$ cat config.mk
export PLATFORM = asap7
export DESIGN_NAME = nested_counter
export DESIGN_NICKNAME = d
export VERILOG_FILES = /design/src/rtl/nested_counter.sv
export SDC_FILE = /design/constraint.sdc
export NUM_CORES = 1
export LEC_CHECK = 0
export BUFFER_PORTS_ARGS = -buffer_cell BUFx4_ASAP7_75t_R
export CORE_ASPECT_RATIO = 0.5
export CORE_MARGIN = 1.5
export CORE_UTILIZATION = 53
export CORNER = TC
export CTS_CLUSTER_DIAMETER = 5
export CTS_CLUSTER_SIZE = 12
export DETAILED_ROUTE_END_ITERATION = 8
export PLACE_DENSITY = 0.81
export SLEW_MARGIN = 15
export SYNTH_ARGS = -nofsm -noshare
export SYNTH_HDL_FRONTEND = slang
export SYNTH_SLANG_ARGS = --single-unit
$ cat constraint.sdc
# times in ps, capacitances in fF
create_clock -name clk -period 410 [get_ports clk]
set_input_delay 41 -clock clk [delete_from_list [all_inputs] [get_ports clk]]
set_output_delay 41 -clock clk [all_outputs]
set_load 0.5 [all_outputs]
$ cat src/rtl/nested_counter.sv
`timescale 1ns/1ps
// ---------------------------------------------------------------------------
// nested_counter
//
// Cascaded multi-digit counter for OFDM framing (e.g. sample -> subcarrier ->
// symbol). Each of the STAGES digits has its own runtime modulus, the chain
// can count up or down, and an optional saturate mode stops the chain at its
// final terminal value instead of rolling over.
//
// Ports:
//   clk        - clock, all state updates on the rising edge
//   rst_n      - asynchronous active-low reset (cnt = 0, done = 0)
//   En_cnt     - count enable, advances stage 0 by one step
//   clr        - synchronous clear to the start value of the current dir
//   load       - synchronous parallel load of load_val
//   load_val   - load value, stage i in bits [i*W +: W]
//   dir        - 0 = count up, 1 = count down
//   sat        - 0 = wrap mode, 1 = stop at the chain's final terminal
//   mod_vec    - per-stage modulus N_i (0 means 2^W)
//   cnt        - registered counter values, stage i in bits [i*W +: W]
//   stage_last - stage i is at its terminal value
//   stage_wrap - stage i wraps on this edge
//   all_last   - whole chain rolls over on this edge
//   done       - sticky flag, set when the chain saturates with sat = 1
// ---------------------------------------------------------------------------
module nested_counter #(
    parameter int STAGES = 3,
    parameter int W      = 8
) (
    input  logic                  clk,
    input  logic                  rst_n,
    input  logic                  En_cnt,
    input  logic                  clr,
    input  logic                  load,
    input  logic [STAGES*W-1:0]   load_val,
    input  logic                  dir,
    input  logic                  sat,
    input  logic [STAGES*W-1:0]   mod_vec,
    output logic [STAGES*W-1:0]   cnt,
    output logic [STAGES-1:0]     stage_last,
    output logic [STAGES-1:0]     stage_wrap,
    output logic                  all_last,
    output logic                  done
);

    localparam logic [W-1:0] ONE = W'(1);

    logic [STAGES-1:0][W-1:0] r_cnt;
    logic                     r_done;

    logic [STAGES-1:0][W-1:0] w_nextCnt;
    logic [STAGES-1:0][W-1:0] w_top;
    logic [STAGES-1:0]        w_last;
    logic [STAGES-1:0]        w_adv;
    logic [STAGES-1:0]        w_wrap;
    logic                     w_nextDone;
    logic                     w_halt;
    logic                     w_run;
    logic                     w_final;
    logic                     w_ctl;

    // Terminal detection and carry chain. w_top is N_i-1 in W bits, so a
    // modulus of 0 naturally yields the full 2^W-1 range. Up-count uses >=
    // so a value left out of range by shrinking the modulus counts as
    // terminal. The carry ripples through w_run: a stage advances only when
    // the enable reaches it through every lower terminal stage.
    always_comb begin
        w_top   = '0;
        w_last  = '0;
        w_adv   = '0;
        w_wrap  = '0;
        w_halt  = sat & r_done;
        w_ctl   = clr | load;
        w_run   = 1'b0;
        w_final = 1'b0;
        for (int i = 0; i < STAGES; i++) begin
            w_top[i]  = mod_vec[i*W +: W] - ONE;
            w_last[i] = dir ? (r_cnt[i] == '0) : (r_cnt[i] >= w_top[i]);
        end
        w_run = En_cnt & ~w_halt;
        for (int i = 0; i < STAGES; i++) begin
            w_adv[i]  = w_run;
            // Wrap flags are suppressed when clr/load override the count.
            w_wrap[i] = w_run & w_last[i] & ~w_ctl;
            w_run     = w_run & w_last[i];
        end
        // Enabled edge with every stage terminal: the chain's final terminal.
        w_final = w_run;
    end

    // Next-state selection: clr beats load beats counting. In saturate mode
    // the final-terminal edge holds cnt and raises done instead of wrapping.
    always_comb begin
        w_nextCnt  = r_cnt;
        w_nextDone = r_done;
        if (clr) begin
            for (int i = 0; i < STAGES; i++) begin
                w_nextCnt[i] = dir ? w_top[i] : '0;
            end
            w_nextDone = 1'b0;
        end else if (load) begin
            w_nextCnt  = load_val;
            w_nextDone = 1'b0;
        end else if (sat & w_final) begin
            w_nextDone = 1'b1;
        end else begin
            for (int i = 0; i < STAGES; i++) begin
                if (w_adv[i]) begin
                    if (w_last[i]) begin
                        w_nextCnt[i] = dir ? w_top[i] : '0;
                    end else if (!dir) begin
                        w_nextCnt[i] = r_cnt[i] + ONE;
                    end else if (r_cnt[i] > w_top[i]) begin
                        // Out-of-range down-count snaps to the new top value.
                        w_nextCnt[i] = w_top[i];
                    end else begin
                        w_nextCnt[i] = r_cnt[i] - ONE;
                    end
                end
            end
        end
    end

    // State register with asynchronous reset.
    always_ff @(posedge clk or negedge rst_n) begin
        if (!rst_n) begin
            r_cnt  <= '0;
            r_done <= 1'b0;
        end else begin
            r_cnt  <= w_nextCnt;
            r_done <= w_nextDone;
        end
    end

    assign cnt        = r_cnt;
    assign done       = r_done;
    assign stage_last = w_last;
    assign stage_wrap = w_wrap;
    assign all_last   = w_wrap[STAGES-1];

endmodule
==> key figures, run 1 <==
Run status
  – Status: complete, but fails checks
  – Failing checks: negative setup slack

GRT
  – Overall routing resource usage: 10.52%
  – Gr ovfl total: 0
  – Largest net degree at the start of global routing: 26
  – Number of global-route vias before repair: 6269
  – First-pass GRT wire length: 3.054 mm

Worst setup path
  – Slowest-stage cell, CP: DFFASRHQNx1
  – Critical path type: flop to output pin
  – CP Max Fanout: 4
  – Delay-heaviest family, CP: simple AND/OR/NAND/NOR gates
  – Crit path launch type: flop
  – Crit-path max cell delay: 69 ps
  – CP bufs+invs: 3
  – Required @ worst endpoint: 369 ps
  – Critical Path, Cell by Cell: XNOR2x2, OR5x1, OA21x2, NAND2x1, AND4x1, OR3x1, NAND2x2, INVx4, BUFx6f, AND3x4, AND2x4, BUFx4f
  – Critical path arrival: 415 ps
  – Endpoint type of the worst setup path: output pin

Synth
  – Yosys cell types: 43
  – FFs w/ async S/R, synth: 100.0%
  – Yosys warnings: 1
  – Top FF cell, synth: DFFASRHQNx1
  – Sequential-to-total area share from yosys stat: 13.27%
  – Mapped Cells: 633
  – Yosys reg bits: 25
  – Syn Area/Cell: 0.1129 um^2
  – Synth Cell Area: 71.44 um^2

Placement
  – Buffers on Ports: 86
  – Placed Instances: 862
  – Gpl congestion: 0.6010
  – Place WS: -43.52 ps
  – DP HPWL: 1.558 mm

Die
  – Die Footprint: 217.7 um^2
  – Cell Rows: 29
  – I/O pin count: 87
  – Chip Width: 19.42 um
  – Die Height: 11.21 um
  – Starting Density: 55.76%
  – Core area: 128.1 um^2

STA
  – Final Cycle Share: 111.3%
  – Final Max Tran Viols: 0
  – Max Clk Rate: 2192 MHz
  – Final Hold Viols: 0
  – Setup violators final: 31
  – Post-route setup slack: -46.29 ps
  – Setup Skew: 3.052 ps
  – Slew @ Worst Pin: 117.7 ps
  – Relative slew slack: 63.20%
  – RSZ-0062 raised after global routing: true
  – Setup TNS: -1056 ps
  – Fin Hold WS: 4.369 ps
  – Min cycle time layout: 456.3 ps

Power and ir drop
  – Pwr Total: 0.0005230 W
  – Sw frac: 41.19%
  – Clk pwr share: 9.5%
  – Net switching power: 0.0002154 W
  – P_int: 0.0003075 W
  – PD cells: 5578 nW/um^2
  – Lkg Pwr: 82.01 nW
  – Reg power frac: 15.9%
  – Part of the power in combinational logic: 74.7%
  – Max IR drop VDD: 2.352 mV

Drt
  – Drt pass-1 iters: 6
  – Via-per-instance ratio: 8.006
  – Routed Antenna Nets: 0
  – WL/cell: 2.227 um
  – DR DRC count: 0
  – Vias: 7125
  – Final WL: 1.982 mm
  – Iteration-0 DRC Markers: 217

Clocking
  – TritonCTS Buffers: 3
  – CTS sink count: 25
  – CTS clk-pin slew, worst paths: 30 ps
  – Clock root buffer master: BUFx4
  – CTS tree: done
  – Worst-Skew Late Latency: 57 ps
  – Number of H-tree levels: 1
  – Clock Path Buffers: 2

Finish
  – Most common cell after layout, fill and taps aside: BUFx3
  – Area growth syn-to-layout: 31.24%
  – # diodes: 0
  – Fillcell total: 618
  – Layout cell share with drive strength beyond 1: 50.48%
  – Fin cells: 890
  – # nets final: 888
  – Most frequent cells in the layout: BUFx3 (121), BUFx4 (83), INVx1 (52), AO21x1 (52), OA21x2 (46)
  – Reg area: 9.477 um^2
  – Area occupied by multi-input gates: 55.64 um^2

Job
  – Max cap viols: 0

Hold path
  – Type of the tightest min-delay check: input pin to async pin
[state kept, by name, indices dropped and copies added (netlist names)]
name	count
cnt	24
done	1
[cell type report]
cell class                 count  share of cell area [%]
tie                           25                   1.166
inverter                      55                   2.643
sequential                    25                   10.11
clock buffer                   4                  0.5442
multi-input combinational    493                   59.34
tap                           58                   1.804
timing repair buffer         230                   24.40
[repair_timing]
item / CTS / global route
cloned: 0 / 0
endpoints found under the hold margin: 25 / 0
setup buffers: 15 / 11
pin swaps: 34 / 22
resized for setup: 24 / 15
hold buffers: 1 / 0
setup endpoints to repair: 18 / 32
[per-stage QoR]
stage | cell area, um^2 | util [%]
after global routing | 93.76 | 73.19
final | 93.76 | 73.19
after floorplan | 73.38 | -
after global placement | 89.67 | 69.99
after CTS | 92.29 | 72.04
after detailed placement | 89.67 | 69.99
[per-layer routing]
metal  GRT usage (%)  vias up  wire length [um]
M6                 0        0                 0
M7                 0        -                 0
M2             23.51     3766               677
M3             22.82      637               982
M4             2.289       59               267
M1                 -     2663                 -
M5             1.754        0                54
[cell usage after synthesis (3+ instances only)]
library cell,instances,area [um^2]
AO21x1,55,4.811
OR4x1,12,1.225
AOI211x1,7,1.225
OR2x2,14,1.225
OA22x2,9,1.312
OA211x2,17,1.983
AO22x1,7,0.9185
AND2x2,28,2.449
INVx1,54,2.362
NAND3x1,5,0.8019
OAI21x1,29,3.383
AO221x1,12,1.750
NOR2x1,24,2.100
BUFx2,43,3.135
BUFx6f,4,0.5832
XNOR2x2,32,5.132
NAND2x1,36,3.149
OA21x2,46,4.695
OR5x1,6,0.6998
AOI21x1,9,1.050
AO31x2,4,0.9331
AOI22x1,5,0.7290
BUFx3,11,0.9623
AND3x1,36,3.149
XOR2x2,8,1.283
DFFASRHQNx1,25,9.477
OR3x1,44,3.849
AO32x1,10,1.166
OAI22x1,15,2.187
AND4x1,7,0.7144
AOI221x1,3,0.6124
[final timing paths]
kind                          from  slack [ps]  depth (start not counted)  endpoint
hold reg to reg               done          78                          2      done
max in group asynchronous    rst_n         379                          2   cnt[10]
hold / removal               rst_n           4                          2   cnt[21]
setup reg to reg           cnt[15]         -45                         16    cnt[2]
setup / recovery           cnt[15]         -46                         12  all_last
min in group clk               clr          26                          3    cnt[3]
[power groups by stage]
stage | logic (W) | registers [W] | clock network, W
3_5_place_dp | 0.000364 | 0.0000844 | 0
4_1_cts | 0.000378 | 0.0000828 | 0.0000487
3_3_place_gp | 0.000360 | 0.0000843 | 0
5_1_grt | 0.000403 | 0.0000837 | 0.0000508
2_1_floorplan | 0.000272 | 0.0000753 | 0
6_report | 0.000390 | 0.0000830 | 0.0000496
[cells by family after synthesis]
group | Yosys count | synth area share, %
xor+xnor | 40 | 8.980
compound gates | 234 | 38.86
other cells | 1 | 0.06122
flops | 25 | 13.27
buf+inv | 114 | 10.35
simple gates | 219 | 28.49
Power figures use the tool's default switching activity.
==> run 2: changes to the inputs <==
--- a/config.mk
+++ b/config.mk
@@ -7,7 +7,6 @@
 export LEC_CHECK = 0
 export BUFFER_PORTS_ARGS = -buffer_cell BUFx4_ASAP7_75t_R
 export CORE_ASPECT_RATIO = 0.5
-export CORE_MARGIN = 1.5
 export CORE_UTILIZATION = 53
 export CORNER = TC
 export CTS_CLUSTER_DIAMETER = 5
==> run 2 against run 1 <==
Effect of this change: the run still ends with negative setup slack unresolved; clock skew rose by 0.86 ps; combinational power decreased by 1%; hold slack worse by 0.52 ps; first-iteration DRC count down 19%; fmax grew 3.6%; sequential share of layout area increased by 0.10 points; die area is 14% lower; critical path type unchanged; critical endpoint is now stage_wrap[2]; largest power group unchanged.
==> key figures, run 2 (same netlist as run 1, synthesis figures left out) <==
Run status
  – Status: complete, but fails checks (unchanged)
  – Failing checks: negative setup slack (unchanged)

Die
  – Core area: 132.5 um^2 (was 128.1 um^2)
  – Chip Width: 18.42 um (was 19.42 um)
  – Cell Rows: 30 (was 29)
  – Die Height: 10.21 um (was 11.21 um)
  – Starting Density: 53.91% (was 55.76%)
  – Die Footprint: 188.1 um^2 (was 217.7 um^2)
  – I/O pin count: 87 (unchanged)

Worst setup path
  – Critical path type: flop to output pin (unchanged)
  – Required @ worst endpoint: 369 ps (about the same)
  – Critical R2R Launch: cnt[15] (unchanged)
  – Crit-path max cell delay: 72 ps (was 69 ps)
  – R2R cell count: 14 (was 16)
  – Worst r2r dst: cnt[6] (was cnt[2])
  – Slowest-stage cell, CP: DFFASRHQNx1 (unchanged)
  – Reg2Reg Setup Slack: -17 ps (was -45 ps)
  – CP Max Fanout: 8 (was 4)
  – Delay-heaviest family, CP: simple AND/OR/NAND/NOR gates (unchanged)
  – Critical path arrival: 400 ps (was 415 ps)
  – Crit path launch type: flop (unchanged)
  – Endpoint type of the worst setup path: output pin (unchanged)
  – CP bufs+invs: 3 (unchanged)
  – Critical Path, Cell by Cell: AND4x2, AND4x1, AND3x4, BUFx6f, OA22x2, AND3x4, BUFx6f, AND3x4, AND2x4, BUFx6f (was XNOR2x2, OR5x1, OA21x2, NAND2x1, AND4x1, OR3x1, NAND2x2, INVx4, BUFx6f, AND3x4, AND2x4, BUFx4f)

Finish
  – Layout cell share with drive strength beyond 1: 49.64% (was 50.48%)
  – Max FFs per register: 24 (unchanged)
  – Fillcell total: 670 (was 618)
  – # nets final: 878 (was 888)
  – Fin cells: 882 (was 890)
  – Final core occ: 70.06% (was 73.19%)
  – Area occupied by multi-input gates: 55.74 um^2 (was 55.64 um^2)
  – # diodes: 0 (unchanged)
  – Reg area: 9.477 um^2 (unchanged)
  – Most common cell after layout, fill and taps aside: BUFx3 (unchanged)
  – Most frequent cells in the layout: BUFx3 (112), BUFx4 (83), INVx1 (53), AO21x1 (52), OA21x2 (46) (was BUFx3 (121), BUFx4 (83), INVx1 (52), AO21x1 (52), OA21x2 (46))
  – Area growth syn-to-layout: 29.96% (was 31.24%)

STA
  – Relative slew slack: 63.84% (was 63.20%)
  – Min cycle time layout: 440.5 ps (was 456.3 ps)
  – Setup violators final: 28 (was 31)
  – Final Cycle Share: 107.4% (was 111.3%)
  – Setup TNS: -261.4 ps (was -1056 ps)
  – RSZ-0062 raised after global routing: true (unchanged)
  – Final Hold Viols: 0 (unchanged)
  – Slew @ Worst Pin: 115.7 ps (was 117.7 ps)
  – Post-route setup slack: -30.52 ps (was -46.29 ps)
  – Final Max Tran Viols: 0 (unchanged)
  – Setup Skew: 3.915 ps (was 3.052 ps)
  – Max Clk Rate: 2270 MHz (was 2192 MHz)

GRT
  – Gr ovfl total: 0 (unchanged)
  – Overall routing resource usage: 11.95% (was 10.52%)
  – Largest net degree at the start of global routing: 29 (was 26)
  – First-pass GRT wire length: 2.966 mm (was 3.054 mm)
  – Number of global-route vias before repair: 6268 (was 6269)

Drt
  – DR DRC count: 0 (unchanged)
  – Final WL: 1.883 mm (was 1.982 mm)
  – Routed Antenna Nets: 0 (unchanged)
  – Drt pass-1 iters: 4 (was 6)
  – Via-per-instance ratio: 8.048 (was 8.006)
  – Iteration-0 DRC Markers: 176 (was 217)
  – WL/cell: 2.135 um (was 2.227 um)
  – Vias: 7098 (was 7125)

Clocking
  – CTS clk-pin slew, worst paths: 29 ps (was 30 ps)
  – Clock root buffer master: BUFx4 (unchanged)
  – Clock Path Buffers: 2 (unchanged)
  – CTS sink count: 25 (unchanged)
  – Number of H-tree levels: 1 (unchanged)
  – TritonCTS Buffers: 3 (unchanged)
  – Worst-Skew Late Latency: 56 ps (was 57 ps)
  – CTS tree: done (unchanged)

Placement
  – Placed Instances: 860 (was 862)
  – Place WS: -47.79 ps (was -43.52 ps)
  – DP HPWL: 1.478 mm (was 1.558 mm)
  – Gpl congestion: 0.5949 (was 0.6010)
  – Buffers on Ports: 86 (unchanged)

Power and ir drop
  – Pwr Total: 0.0005064 W (was 0.0005230 W)
  – PD cells: 5454 nW/um^2 (was 5578 nW/um^2)
  – Max IR drop VDD: 2.463 mV (was 2.352 mV)
  – Lkg Pwr: 81.21 nW (was 82.01 nW)

Hold path
  – Type of the tightest min-delay check: input pin to async pin (unchanged)

Job
  – Max cap viols: 0 (unchanged)
run 2: repair_timing:
item	CTS	global route
setup buffers	11	5
cloned	0	1
endpoints found under the setup margin	21	31
endpoints found under the hold margin	25	0
resized for setup	33	18
pin swaps	25	37
hold buffers	1	0
run 2: area by class of cell:
class	count	share of cell area, %
tap	60	1.884
tie	25	1.178
multi-input combinational	493	60.03
sequential	25	10.21
inverter	55	2.654
clock buffer	4	0.4083
timing repair buffer	220	23.63
run 2: metrics by stage:
stage	cell area (um^2)	hold slack, ps
after floorplan	73.38	19.84
after global placement	89.08	54.37
after detailed placement	89.08	54.61
after CTS	91.56	6.094
after global routing	92.85	4.502
final	92.85	3.852
run 2: worst max-delay path by stage:
stage | from | endpoint | slack, ps | depth (start not counted)
floorplan | cnt[3] | cnt[22] | -16 | 14
global placement | mod_vec[10] | cnt[13] | -43 | 12
detailed placement | mod_vec[10] | cnt[13] | -48 | 12
CTS | cnt[3] | stage_wrap[2] | -29 | 11
global route | cnt[3] | stage_wrap[2] | -40 | 11
finish | cnt[3] | stage_wrap[2] | -31 | 10
run 2: worst reg2reg max path: stages (launching register included):
cell and delay, ps:
DFFASRHQNx1 70, XNOR2x2 40, OR5x1 22, OA21x2 25
AND2x4 21, BUFx6f 16, OAI21x1 8, OR3x1 37
NAND2x2 22, INVx4 10, BUFx6f 18, AND2x4 20
AO32x2 49, AO32x1 40, AO21x2 25
run 2: power by group:
group	internal, W	switching [W]
Combinational	0.000210	0.000174
Clock	0.0000158	0.0000234
Sequential	0.0000700	0.0000126
Total	0.000296	0.000210
run 2: metal layers:
metal	wire, um	share of wire (%)	GRT usage, %	up-vias
M7	0	0	0	-
M4	231	12	1.810	84
M2	686	36	28.93	3761
M1	-	-	-	2643
M3	900	48	24.45	610
M5	64	3.4	2.416	0
M6	0	0	0	0
==> run 3: changes to the inputs <==
--- a/config.mk
+++ b/config.mk
@@ -6,9 +6,12 @@
 export NUM_CORES = 1
 export LEC_CHECK = 0
 export BUFFER_PORTS_ARGS = -buffer_cell BUFx4_ASAP7_75t_R
+export CELL_PAD_IN_SITES_DETAIL_PLACEMENT = 0
+export CELL_PAD_IN_SITES_GLOBAL_PLACEMENT = 1
 export CORE_ASPECT_RATIO = 0.5
-export CORE_UTILIZATION = 53
+export CORE_UTILIZATION = 41
 export CORNER = TC
+export CTS_BUF_LIST = BUFx8_ASAP7_75t_R
 export CTS_CLUSTER_DIAMETER = 5
 export CTS_CLUSTER_SIZE = 12
 export DETAILED_ROUTE_END_ITERATION = 8
==> run 3 against run 2 <==
Effect of this change: the flow finishes with violations (negative hold slack, negative setup slack); global-route usage decreased by 2.1 points; wire length up 1.8%; via count decreased by 3.2%; critical path depth is 1 higher; count of clock-buffer cells in the layout down 1; largest cell class unchanged; largest power group unchanged.
==> key figures, run 3 (same netlist as run 1, synthesis figures left out) <==
Clocking
  – Clock root buffer master: BUFx8 (was BUFx4)
  – Clock Path Buffers: 2 (unchanged)
  – Number of H-tree levels: 1 (unchanged)
  – CTS tree: done (unchanged)
  – CTS sink count: 25 (unchanged)
  – Worst-Skew Late Latency: 48 ps (was 56 ps)
  – TritonCTS Buffers: 3 (unchanged)
  – CTS clk-pin slew, worst paths: 20 ps (was 29 ps)

Finish
  – Final core occ: 54.54% (was 70.06%)
  – # diodes: 0 (unchanged)
  – # nets final: 876 (was 878)
  – Max FFs per register: 24 (unchanged)
  – Fin cells: 888 (was 882)
  – Most frequent cells in the layout: BUFx3 (109), BUFx4 (81), INVx1 (53), AO21x1 (52), OA21x2 (46) (was BUFx3 (112), BUFx4 (83), INVx1 (53), AO21x1 (52), OA21x2 (46))
  – Design area: 93.27 um^2 (was 92.85 um^2)
  – Most common cell after layout, fill and taps aside: BUFx3 (unchanged)
  – Area growth syn-to-layout: 30.55% (was 29.96%)
  – Layout cell share with drive strength beyond 1: 49.63% (was 49.64%)

STA
  – Final Hold Viols: 2 (was 0)
  – Setup Skew: 2.453 ps (was 3.915 ps)
  – RSZ-0062 raised after global routing: true (unchanged)
  – Relative slew slack: 76.11% (was 63.84%)
  – Setup TNS: -209.6 ps (was -261.4 ps)
  – Fin Hold WS: -0.6144 ps (was 3.852 ps)
  – Slew @ Worst Pin: 76.46 ps (was 115.7 ps)
  – Post-route setup slack: -20.61 ps (was -30.52 ps)
  – Final Max Tran Viols: 0 (unchanged)
  – Min cycle time layout: 430.6 ps (was 440.5 ps)
  – Setup violators final: 25 (was 28)
  – Max Clk Rate: 2322 MHz (was 2270 MHz)
  – Final Cycle Share: 105.0% (was 107.4%)

Hold path
  – Type of the tightest min-delay check: input pin to async pin (unchanged)

Placement
  – Post-place instance area: 89.35 um^2 (was 89.08 um^2)
  – Placed Instances: 865 (was 860)
  – Gpl congestion: 0.5939 (was 0.5949)
  – DP HPWL: 1.536 mm (was 1.478 mm)
  – Buffers on Ports: 86 (unchanged)

Die
  – I/O pin count: 87 (unchanged)
  – Die Footprint: 234.3 um^2 (was 188.1 um^2)
  – Core area: 171.0 um^2 (was 132.5 um^2)
  – Chip Width: 20.67 um (was 18.42 um)
  – Starting Density: 41.77% (was 53.91%)
  – Cell Rows: 34 (was 30)
  – Die Height: 11.33 um (was 10.21 um)

Run status
  – Status: complete, but fails checks (unchanged)
  – Failing checks: negative hold slack, negative setup slack (was negative setup slack)

Drt
  – Via-per-instance ratio: 7.741 (was 8.048)
  – WL/cell: 2.159 um (was 2.135 um)
  – Iteration-0 DRC Markers: 141 (was 176)
  – Drt pass-1 iters: 4 (unchanged)
  – Vias: 6874 (was 7098)
  – DR DRC count: 0 (unchanged)
  – Routed Antenna Nets: 0 (unchanged)
  – Final WL: 1.917 mm (was 1.883 mm)

GRT
  – First-pass GRT wire length: 3.026 mm (was 2.966 mm)
  – Overall routing resource usage: 9.887% (was 11.95%)
  – Largest net degree at the start of global routing: 37 (was 29)
  – Gr ovfl total: 0 (unchanged)
  – Number of global-route vias before repair: 6252 (was 6268)

Worst setup path
  – Endpoint type of the worst setup path: output pin (unchanged)
  – Critical path type: flop to output pin (unchanged)
  – CP Max Fanout: 3 (was 8)
  – Required @ worst endpoint: 369 ps (about the same)
  – Crit path launch type: flop (unchanged)
  – Critical path arrival: 390 ps (was 400 ps)

Power and ir drop
  – Net switching power: 0.0002123 W (was 0.0002104 W)
  – Clk pwr share: 10.3% (was 7.7%)
  – Reg power frac: 15.6% (was 16.3%)
  – Sw frac: 40.96% (was 41.54%)
  – Max IR drop VDD: 2.175 mV (was 2.463 mV)
  – PD cells: 5557 nW/um^2 (was 5454 nW/um^2)
  – Lkg Pwr: 81.45 nW (was 81.21 nW)
  – P_int: 0.0003059 W (was 0.0002960 W)
  – Part of the power in combinational logic: 74.1% (was 75.9%)

Job
  – Max cap viols: 0 (unchanged)
run 3: worst max-delay path, stage by stage, from the launching register on:
cell         delay (ps)
DFFASRHQNx1          66
BUFx6f               24
XOR2x2               37
NOR3x1               12
OR3x1                35
AO21x1               26
AO21x2               31
AND3x4               27
BUFx6f               18
AND3x4               28
AND2x4               20
BUFx6f               16
run 3: repair_timing:
item / CTS / global route
hold buffers: 0 / 0
gates cloned: 1 / 0
setup endpoints to repair: 18 / 31
endpoints found under the hold margin: 0 / 0
pin swaps: 24 / 31
resized for setup: 25 / 20
setup buffers: 14 / 4
run 3: through the flow:
step | total power (W) | setup WS, ps
final | 0.0005183 | -20.61
after global routing | 0.0005360 | -30.70
after CTS | 0.0005115 | -21.97
after detailed placement | 0.0004461 | -37.27
after global placement | 0.0004443 | -34.69
after floorplan | 0.0003473 | -15.95
run 3: power by group through the flow:
stage / sequential [W] / combinational, W / clock, W
6_report: 0.0000810 / 0.000384 / 0.0000533
5_1_grt: 0.0000816 / 0.000399 / 0.0000552
4_1_cts: 0.0000813 / 0.000377 / 0.0000531
3_5_place_dp: 0.0000840 / 0.000362 / 0
3_3_place_gp: 0.0000842 / 0.000360 / 0
2_1_floorplan: 0.0000753 / 0.000272 / 0
run 3: path summary, 6_finish.rpt:
kind / from / end / slack, ps / cells past startpoint
min: rst_n / cnt[21] / -0.6 / 1
max: cnt[3] / all_last / -21 / 11
max reg2reg: cnt[15] / cnt[6] / -20 / 15
min in group clk: clr / cnt[3] / 38 / 3
max in group asynchronous: rst_n / cnt[9] / 385 / 1
min reg2reg: cnt[19] / cnt[19] / 73 / 1
run 3: cell type report:
| cell class | count | area, um^2 |
|---|---|---|
| Tap cell | 68 | 1.983 |
| Clock buffer | 3 | 0.5249 |
| Multi-Input combinational cell | 493 | 55.81 |
| Sequential cell | 25 | 9.477 |
| Timing Repair Buffer | 218 | 21.83 |
| Fill cell | 948 | 77.76 |
| Tie cell | 25 | 1.094 |
| Clock inverter | 1 | 0.08748 |
| Inverter | 55 | 2.464 |
run 3: per-layer routing:
layer  wire [um]  track usage, %
M7             0               0
M6             0               0
M5            59           1.903
M4           201           1.951
M3           870           19.31
M2           785           24.61
